**src/rtl/pipe_mux_tree.sv**
```systemverilog
// pipe_mux_tree: N-to-1 selector built as a binary tree of 2:1 stages.
// Level k picks between adjacent survivors of level k-1 using Sel[k]; the
// valid flag and the still-unused select bits travel with the data.
//
// Build option PIPE_MUX_TREE_STAGE_REG_EN:
//   defined   -> a register stage after every tree level (latency = log2(N))
//   undefined -> combinational tree plus one output register (latency = 1)
// In both builds rst (sync, active-high) beats En, and En=0 freezes every
// register including Y and Out_Valid.
module pipe_mux_tree #(
    parameter int WIDTH      = 32,
    parameter int NUM_INPUTS = 8,
    localparam int SEL_W     = $clog2(NUM_INPUTS)
) (
    input  logic                        clk,
    input  logic                        rst,
    input  logic                        En,
    input  logic                        In_Valid,
    input  logic [WIDTH*NUM_INPUTS-1:0] I,
    input  logic [SEL_W-1:0]            Sel,
    output logic [WIDTH-1:0]            Y,
    output logic                        Out_Valid
);

    // Select bits are kept right-aligned: each level consumes bit 0 and hands
    // the remainder (shifted down by one) to the next level, so every level
    // always sees the select of the request it is currently holding.
    for (genvar k = 0; k < SEL_W; k++) begin : g_lvl
        localparam int NOUT = NUM_INPUTS >> (k + 1);

        logic [2*NOUT*WIDTH-1:0] cand;
        logic [SEL_W-1:0]        sel_in;
        logic                    vld_in;

        logic [NOUT*WIDTH-1:0]   data_d;
        logic [SEL_W-1:0]        sel_d;
        logic                    vld_d;

        logic [NOUT*WIDTH-1:0]   data_o;
        logic [SEL_W-1:0]        sel_o;
        logic                    vld_o;

        if (k == 0) begin : g_src
            assign cand   = I;
            assign sel_in = Sel;
            assign vld_in = In_Valid;
        end else begin : g_src
            assign cand   = g_lvl[k-1].data_o;
            assign sel_in = g_lvl[k-1].sel_o;
            assign vld_in = g_lvl[k-1].vld_o;
        end

        // Pairwise 2:1 selection of adjacent candidates by this level's select bit.
        always_comb begin
            data_d = '0;
            for (int j = 0; j < NOUT; j++) begin
                data_d[j*WIDTH +: WIDTH] = sel_in[0] ? cand[(2*j+1)*WIDTH +: WIDTH]
                                                     : cand[(2*j)*WIDTH +: WIDTH];
            end
        end

        assign sel_d = sel_in >> 1;
        assign vld_d = vld_in;

`ifdef PIPE_MUX_TREE_STAGE_REG_EN
        logic [NOUT*WIDTH-1:0] data_q;
        logic [SEL_W-1:0]      sel_q;
        logic                  vld_q;

        // Level register: data, remaining select bits and valid advance together.
        always_ff @(posedge clk) begin
            if (rst) begin
                data_q <= '0;
                sel_q  <= '0;
                vld_q  <= 1'b0;
            end else if (En) begin
                data_q <= data_d;
                sel_q  <= sel_d;
                vld_q  <= vld_d;
            end
        end

        assign data_o = data_q;
        assign sel_o  = sel_q;
        assign vld_o  = vld_q;
`else
        assign data_o = data_d;
        assign sel_o  = sel_d;
        assign vld_o  = vld_d;
`endif
    end

    // The last level has no consumer for its leftover select bits.
    logic unused_sel_tail;
    assign unused_sel_tail = ^g_lvl[SEL_W-1].sel_o;

`ifdef PIPE_MUX_TREE_STAGE_REG_EN
    // The final level register is the output register.
    assign Y         = g_lvl[SEL_W-1].data_o;
    assign Out_Valid = g_lvl[SEL_W-1].vld_o;
`else
    logic [WIDTH-1:0] y_d;
    logic [WIDTH-1:0] y_q;
    logic             out_valid_d;
    logic             out_valid_q;

    assign y_d         = g_lvl[SEL_W-1].data_o;
    assign out_valid_d = g_lvl[SEL_W-1].vld_o;

    // Single output register after the combinational tree.
    always_ff @(posedge clk) begin
        if (rst) begin
            y_q         <= '0;
            out_valid_q <= 1'b0;
        end else if (En) begin
            y_q         <= y_d;
            out_valid_q <= out_valid_d;
        end
    end

    assign Y         = y_q;
    assign Out_Valid = out_valid_q;
`endif

endmodule

```
**config.mk**
```make
export PLATFORM = ihp-sg13g2
export DESIGN_NAME = pipe_mux_tree
export DESIGN_NICKNAME = d
export VERILOG_FILES = /design/src/rtl/pipe_mux_tree.sv
export SDC_FILE = /design/constraint.sdc
export NUM_CORES = 1
export LEC_CHECK = 0
export ABC_CLOCK_PERIOD_IN_PS = 890
export BUFFER_PORTS_ARGS = -buffer_cell sg13g2_buf_2
export CAP_MARGIN = 40
export CORE_UTILIZATION = 47
export DETAILED_ROUTE_END_ITERATION = 10
export GPL_TIMING_DRIVEN = 0
export PLACE_DENSITY = 0.84
export SLEW_MARGIN = 10
export SYNTH_ARGS = -nofsm -noshare
export SYNTH_HDL_FRONTEND = slang
export SYNTH_SLANG_ARGS = --single-unit
```
**constraint.sdc**
```tcl
create_clock -name clk -period 0.89 [get_ports clk]
set_input_delay 0.0445 -clock clk [delete_from_list [all_inputs] [get_ports clk]]
set_output_delay 0.0445 -clock clk [all_outputs]
set_load 0.01 [all_outputs]
```
==> results of run 1 <==
-- timing repair --
| action | 4_1_cts | 5_1_grt |
|---|---|---|
| endpoints found under the setup margin | 32 | 20 |
| endpoints found under the hold margin | 1 | 0 |
| pin swaps | 0 | 5 |
| gates resized for setup | 28 | 12 |
| hold buffers | 2 | 0 |
-- through the flow --
step | TNS, ns | hold slack (ns) | util (%)
2_1_floorplan | 0 | 0.0972 | -
3_3_place_gp | 0 | 0.164 | 67.7
3_5_place_dp | -24.71 | 0.174 | 69.8
4_1_cts | 0 | 0.0510 | 71.6
5_1_grt | 0 | 0.0701 | 72.0
6_report | 0 | 0.0628 | 72.0
-- power by group --
part	internal (uW)	total (uW)	switching, uW
logic	1030	1770	743
registers	2140	2180	40.8
clock network	394	785	391
total	3560	4740	1170
-- layout by cell type, fill, tap and decap left out --
| cell | Yosys | final |
|---|---|---|
| a21oi_1 | 1 | 1 |
| dlygate4sd3_1 | 0 | 2 |
| buf_1 | 8 | 26 |
| mux4_1 | 32 | 32 |
| tiehi | 1 | 33 |
| buf_2 | 6 | 310 |
| nand2b_1 | 79 | 79 |
| buf_16 | 13 | 13 |
| nand2b_2 | 50 | 50 |
| buf_4 | 5 | 26 |
| nand2_1 | 1 | 1 |
| a21oi_2 | 32 | 32 |
| inv_1 | 1 | 8 |
| buf_8 | 15 | 16 |
| dfrbpq_1 | 33 | 33 |
| o21ai_1 | 160 | 160 |
-- routing by layer --
layer / vias up / track usage [%]
Metal1: 2355 / -
Metal2: 2275 / 37.1
Metal3: 286 / 19.5
Metal4: 0 / 1.16
Metal5: - / 0
-- registers in the layout (all words and copies together), names as in the netlist --
name / count
Out_Valid: 1
Y: 32
-- cell families (layout without fill, tap and decap cells) --
group	after synthesis	in the layout	share of synthesized area, %
compound gates	193	193	26.2
buf+inv	48	401	15.4
flops	33	33	22.0
mux	32	32	16.6
other cells	1	33	0.0987
simple gates	130	130	19.7
-- path summary, 6_finish.rpt --
path	from	to	slack (ns)	depth (start not counted)
hold reg to reg	Y[29]	Y[29]	0.34	2
hold / removal	En	Y[26]	0.06	3
setup reg to reg	Out_Valid	Out_Valid	0.07	3
setup / recovery	Sel[2]	Y[15]	0.02	8
-- cell usage after synthesis, drive strengths merged --
cell,instances
dfrbpq,33
nand2,1
inv,1
o21ai,160
a21oi,33
nand2b,129
buf,47
mux4,32
tiehi,1
-- tightest hold or removal path: stages --
cell,delay (ns)
buf_2,0.06
o21ai_1,0.08
a21oi_2,0.04
-- final cells by class --
cell class	count	area [um2]
Clock buffer	9	131
Fill cell	750	4220
Tie cell	33	240
Timing Repair Buffer	337	3120
Multi-Input combinational cell	355	4590
Sequential cell	33	1620
Inverter	1	5.44
Clock inverter	7	38.1
Buffer	47	1130
==> results.tsv, run 1 <==
stage	metric	value	unit
run_status	run status	finished, final reports clean	
sta	Final min period	0.871	ns
sta	RSZ-0062 raised after global routing	no	
final_layout	ant diodes	0	
yosys	Synth Area per Inst	16.8	um2
yosys	FF+latch count, synth	33	
final_layout	Layout area overhead	47.9	%
setup_path	Slowest Stage Delay on Critical Path	0.24	ns
floorplan	die width	160	um
routing	Metal4 WL	2.20	mm
placement	routability congestion estimate	0.592	
yosys	post-synthesis cell area	7350	um2
placement	hpwl dp	23.9	mm
floorplan	die height	160	um
floorplan	well-tap cell count	0	
clocking	Worst-Skew Late Latency	0.22	ns
setup_path	crit path launch type	primary input	
global_route	gr usage total	13.9	%
setup_path	worst-path cell chain	buf_16, buf_16, buf_4, buf_8, buf_2, o21ai_1, mux4_1, a21oi_2	
routing	DRT Pass-1 Iters	4	
sta	fin crit share	97.8	%
routing	Routed WL	27.3	mm
yosys	sequential element share of the synthesized area	22.0	%
clocking	CTS buffer count	9	
placement	placed inst area	10500	um2
setup_path	crit path DAT	0.97	ns
placement	Cells after DPL	804	
yosys	Cells after Synth	437	
pwr	static leakage	0.363	uW
setup_path	Max Fanout on Critical Path	8	
floorplan	Top Ports	296	
clocking	clock root cell	buf_4	
yosys	Yosys Warn Count	1	
routing	DRC violations left	0	
setup_path	CP Capture Type	register	
flow_run	Max Cap Viol	0	
final_layout	fin area	10900	um2
global_route	largest net degree at the start of global routing	9	
clocking	CTS tree	done	
setup_path	worst path buffer plus inverter count	5	
final_layout	proportion of layout cells with a drive suffix above 1	54.4	%
yosys	Yosys top cell area share	22.0	%
setup_path	critical path class	in -> reg	
sta	Slew Limit Fails	0	
routing	DR vias/cell	5.98	
global_route	initial antenna violation count	0	
clocking	CTS clock-pin slew for the worst setup and hold paths	0.04	ns
sta	Slew headroom	89.1	%
sta	Slew @ Worst Pin	0.273	ns
pwr	PD cells	436	nW/um2
global_route	vias in the first global route	4886	
pwr	worst vdd ir	11400	uV
sta	Setup WS post-layout	0.0195	ns
clocking	clk buf depth	2	
final_layout	Final Non-Filler Cells	822	
yosys	Synth cell types	15	
routing	WL/cell	33.2	um
routing	WL Metal2	14.2	mm
clocking	clock sinks	33	
clocking	H-Tree Depth	3	
sta	final setup vio count	0	
setup_path	Top cell by count, worst path	buf_16	
placement	Setup WS pre-CTS	-0.832	ns
routing	vias	4916	
yosys	dominant cells by area after synthesis	dfrbpq_1, o21ai_1, mux4_1	
setup_path	Required @ worst endpoint	0.99	ns
placement	Buffers on Ports	291	
min_path	Worst Hold Class	in -> reg	
sta	Hold Fails Final Rpt	0	
sta	Clock Skew	0	ns
floorplan	die area	25600	um2
sta	FMAX	1150	MHz
global_route	first-pass GRT wire length	38.9	mm
setup_path	Critical-path top delay cell	mux4_1	
routing	initial drt markers	335	
routing	highest metal layer with signal wires	Metal4	
clocking	total setup buffers inserted after CTS	0	
routing	post-route ant nets	0	
floorplan	Cell Rows	32	
global_route	Remaining Overflow, GRT	0	
setup_path	delay-heaviest family, CP	buffers and inverters	
routing	Metal3 wire len	10.8	mm
floorplan	Core Area	15100	um2
yosys	post-synth top area cell	dfrbpq_1	
sta	max-fanout violation count	0	
final_layout	nets	1080	
pwr	Tot Pwr	4740	uW
floorplan	starting density of the core	48.7	%
Power figures use the tool's default switching activity.
==> run 2, diff against run 1 <==
--- a/config.mk
+++ b/config.mk
@@ -5,13 +5,14 @@
 export SDC_FILE = /design/constraint.sdc
 export NUM_CORES = 1
 export LEC_CHECK = 0
+export ABC_AREA = 1
 export ABC_CLOCK_PERIOD_IN_PS = 890
 export BUFFER_PORTS_ARGS = -buffer_cell sg13g2_buf_2
 export CAP_MARGIN = 40
-export CORE_UTILIZATION = 47
+export CORE_UTILIZATION = 50
 export DETAILED_ROUTE_END_ITERATION = 10
 export GPL_TIMING_DRIVEN = 0
-export PLACE_DENSITY = 0.84
+export PLACE_DENSITY = 0.83
 export SLEW_MARGIN = 10
 export SYNTH_ARGS = -nofsm -noshare
 export SYNTH_HDL_FRONTEND = slang
==> results.tsv, run 2 <==
stage	metric	value	unit
setup_path	RR Endpoint	Y[28]	
yosys	complex-gate fraction of the synthesized area	13.2	%
final_layout	proportion of layout cells with a drive suffix above 1	44.5	%
final_layout	Layout area overhead	37.5	%
final_layout	most frequent cells in the layout	buf_2, inv_1, nand2_1	
final_layout	ant diodes	0	
setup_path	CP Capture Type	register	
pwr	static leakage	0.405	uW
final_layout	fin util	71.4	%
floorplan	well-tap cell count	0	
min_path	min-delay src	rst	
placement	hpwl dp	28.1	mm
sta	Slew @ Worst Pin	0.363	ns
yosys	Main synth FF type	dfrbpq_1	
sta	RSZ-0062 raised after global routing	no	
global_route	Remaining Overflow, GRT	0	
routing	WL/cell	25.9	um
setup_path	critical path class	in -> reg	
setup_path	FF-to-FF setup slack	0.41	ns
yosys	largest family of logic cells by synthesized area	simple AND/OR/NAND/NOR gates	
routing	DRC violations left	0	
clocking	total setup buffers inserted after CTS	0	
sta	Final min period	0.858	ns
yosys	xor/xnor share of the synthesized area	0	%
clocking	clock sinks	33	
yosys	Cells after Synth	836	
setup_path	worst-path cell chain	buf_16, buf_16, buf_8, buf_16, buf_2, nand2_2, nand3_1, nand3_1, nand2_2, a21oi_2	
final_layout	Final Non-Filler Cells	1232	
floorplan	die height	172	um
sta	Slew Limit Fails	0	
pwr	Int Pwr	3520	uW
sta	FMAX	1170	MHz
clocking	clk buf depth	2	
yosys	post-synth top area cell	dfrbpq_1	
setup_path	Required @ worst endpoint	0.99	ns
global_route	gr usage total	14.2	%
clocking	H-Tree Depth	3	
yosys	FF+latch count, synth	33	
sta	final setup vio count	0	
yosys	Yosys top cell area share	17.2	%
final_layout	# fillers	1028	
sta	Clock Skew	0	ns
global_route	largest net degree at the start of global routing	9	
global_route	initial antenna violation count	0	
sta	fin crit share	96.4	%
setup_path	Top cell by count, worst path	buf_16	
setup_path	Slowest Stage Delay on Critical Path	0.17	ns
pwr	PD cells	383	nW/um2
run_status	run status	finished, final reports clean	
yosys	Post-synth top cells	inv_1, nand2_1, nand3_1, nand2_2, a21oi_2	
yosys	Yosys Warn Count	1	
floorplan	starting density of the core	51.9	%
yosys	mux cell area share after synthesis	0	%
setup_path	crit path launch type	primary input	
clocking	clock root cell	buf_4	
routing	vias	6383	
yosys	sequential element share of the synthesized area	17.2	%
yosys	Synth cell types	20	
flow_run	Max Cap Viol	0	
pwr	Sw Pwr	1440	uW
final_layout	max FFs per register	32	
placement	Buffers on Ports	291	
sta	max-fanout violation count	0	
setup_path	Critical-path top delay cell	buf_2	
final_layout	most common cell after layout, fill and taps aside	buf_2	
pwr	Sw Ratio	29.0	%
min_path	hold depth	4	
placement	Cells after DPL	1215	
floorplan	Core Area	18100	um2
yosys	dominant cells by area after synthesis	dfrbpq_1, nand3_1, nand2_1	
floorplan	Cell Rows	35	
setup_path	Reg2Reg Depth	2	
routing	initial drt markers	398	
yosys	Simple-Gate Fraction of Synth Area	46.4	%
floorplan	die area	29600	um2
clocking	CTS clock-pin slew for the worst setup and hold paths	0.05	ns
pwr	Logic pwr share	39.2	%
routing	DRT Pass-1 Iters	4	
routing	Routed WL	32.0	mm
pwr	worst vdd ir	10700	uV
sta	Hold Fails Final Rpt	0	
pwr	clock power share	16.9	%
setup_path	Max Fanout on Critical Path	8	
sta	Slew headroom	85.5	%
setup_path	source of the worst register-to-register timing path	Y[28]	
clocking	CTS tree	done	
routing	DR vias/cell	5.18	
global_route	vias in the first global route	6359	
final_layout	nets	1490	
floorplan	Top Ports	296	
clocking	CTS buffer count	9	
pwr	Reg power frac	43.8	%
yosys	Synth Area per Inst	11.2	um2
yosys	count leader, synth	inv_1	
routing	post-route ant nets	0	
floorplan	die width	172	um
min_path	hold-critical path endpoint	Out_Valid	
global_route	first-pass GRT wire length	46.0	mm
yosys	post-synthesis cell area	9400	um2
setup_path	crit path DAT	0.96	ns
clocking	Worst-Skew Late Latency	0.22	ns
placement	routability congestion estimate	0.593	
min_path	Worst Hold Class	in -> reg	
==> run 2: cell types whose count changed after synthesis, moves of 57 or more <==
cell | before | now
nand3_1 | 0 | 128
nand2b_1 | 79 | 22
nand2_1 | 1 | 156
inv_1 | 1 | 161
o21ai_1 | 160 | 33
nand2_2 | 0 | 68
==> run 2: layer usage <==
metal / wire length (um) / track usage [%] / part of all wire [%]
Metal3: 14300 / 22.9 / 45
Metal4: 1480 / 0.307 / 4.6
Metal5: 10 / 0 / 0.031
Metal2: 16100 / 34.9 / 50
==> run 2: power groups by stage <==
stage               Combinational [uW]  Sequential (uW)  Clock, uW
floorplan                         1100             2210          0
global placement                  1790             2190          0
detailed placement                1910             2190          0
CTS                               1920             2170        840
global route                      2110             2180        908
finish                            1940             2170        839
==> run 2: worst max-delay path by stage <==
| stage | slack [ns] | endpoint | from | cells after the start |
|---|---|---|---|---|
| 6_report | 0.03 | Y[12] | Sel[2] | 10 |
| 5_1_grt | 0.006 | Y[12] | Sel[2] | 10 |
| 4_1_cts | 0.009 | Y[7] | Sel[0] | 9 |
| 3_3_place_gp | 0.09 | Y[21] | Sel[1] | 6 |
| 2_1_floorplan | 0.21 | Y[23] | Sel[2] | 8 |
| 3_5_place_dp | -0.79 | Y[12] | Sel[2] | 10 |
==> run 2: logic make-up after synthesis <==
kind of cell	Yosys count
AO/OA/AOI/OAI	98
buffers and inverters	224
flip-flops	33
other	1
AND/OR/NAND/NOR	480
==> run 2: worst max-delay path, delay by kind of cell <==
family | cells | cell delay (ns)
compound gates | 1 | 0.05
simple gates | 4 | 0.34
buf+inv | 5 | 0.53
==> run 2: cell type report <==
cell class              instances  area (um2)  area share, %
plain buffers                  59        1240           9.61
clock buffers                   9         131           1.01
clock inverters                 7        38.1          0.295
inverters                     165         933           7.21
multi-input cells             578        5600           43.3
flip-flops and latches         33        1620           12.5
tie cells                      33         240           1.85
repair buffers                348        3130           24.2
==> run 2: stage by stage <==
step                      instance area (um2)  hold WS [ns]  worst slack, ns  power (uW)  TNS (ns)
final                                   12900        0.0483           0.0325        4950         0
after floorplan                          9630         0.143            0.212        3310         0
after detailed placement                12700         0.213           -0.788        4100    -23.51
after global placement                  12300         0.212           0.0896        3980         0
after CTS                               12900        0.0371          0.00945        4930         0
after global routing                    12900        0.0461          0.00601        5190         0
==> run 2: repair_timing <==
item / 4_1_cts / 5_1_grt
gates resized for setup: 20 / 4
hold endpoints to repair: 1 / 0
endpoints found under the setup margin: 32 / 18
hold buffers: 1 / 0
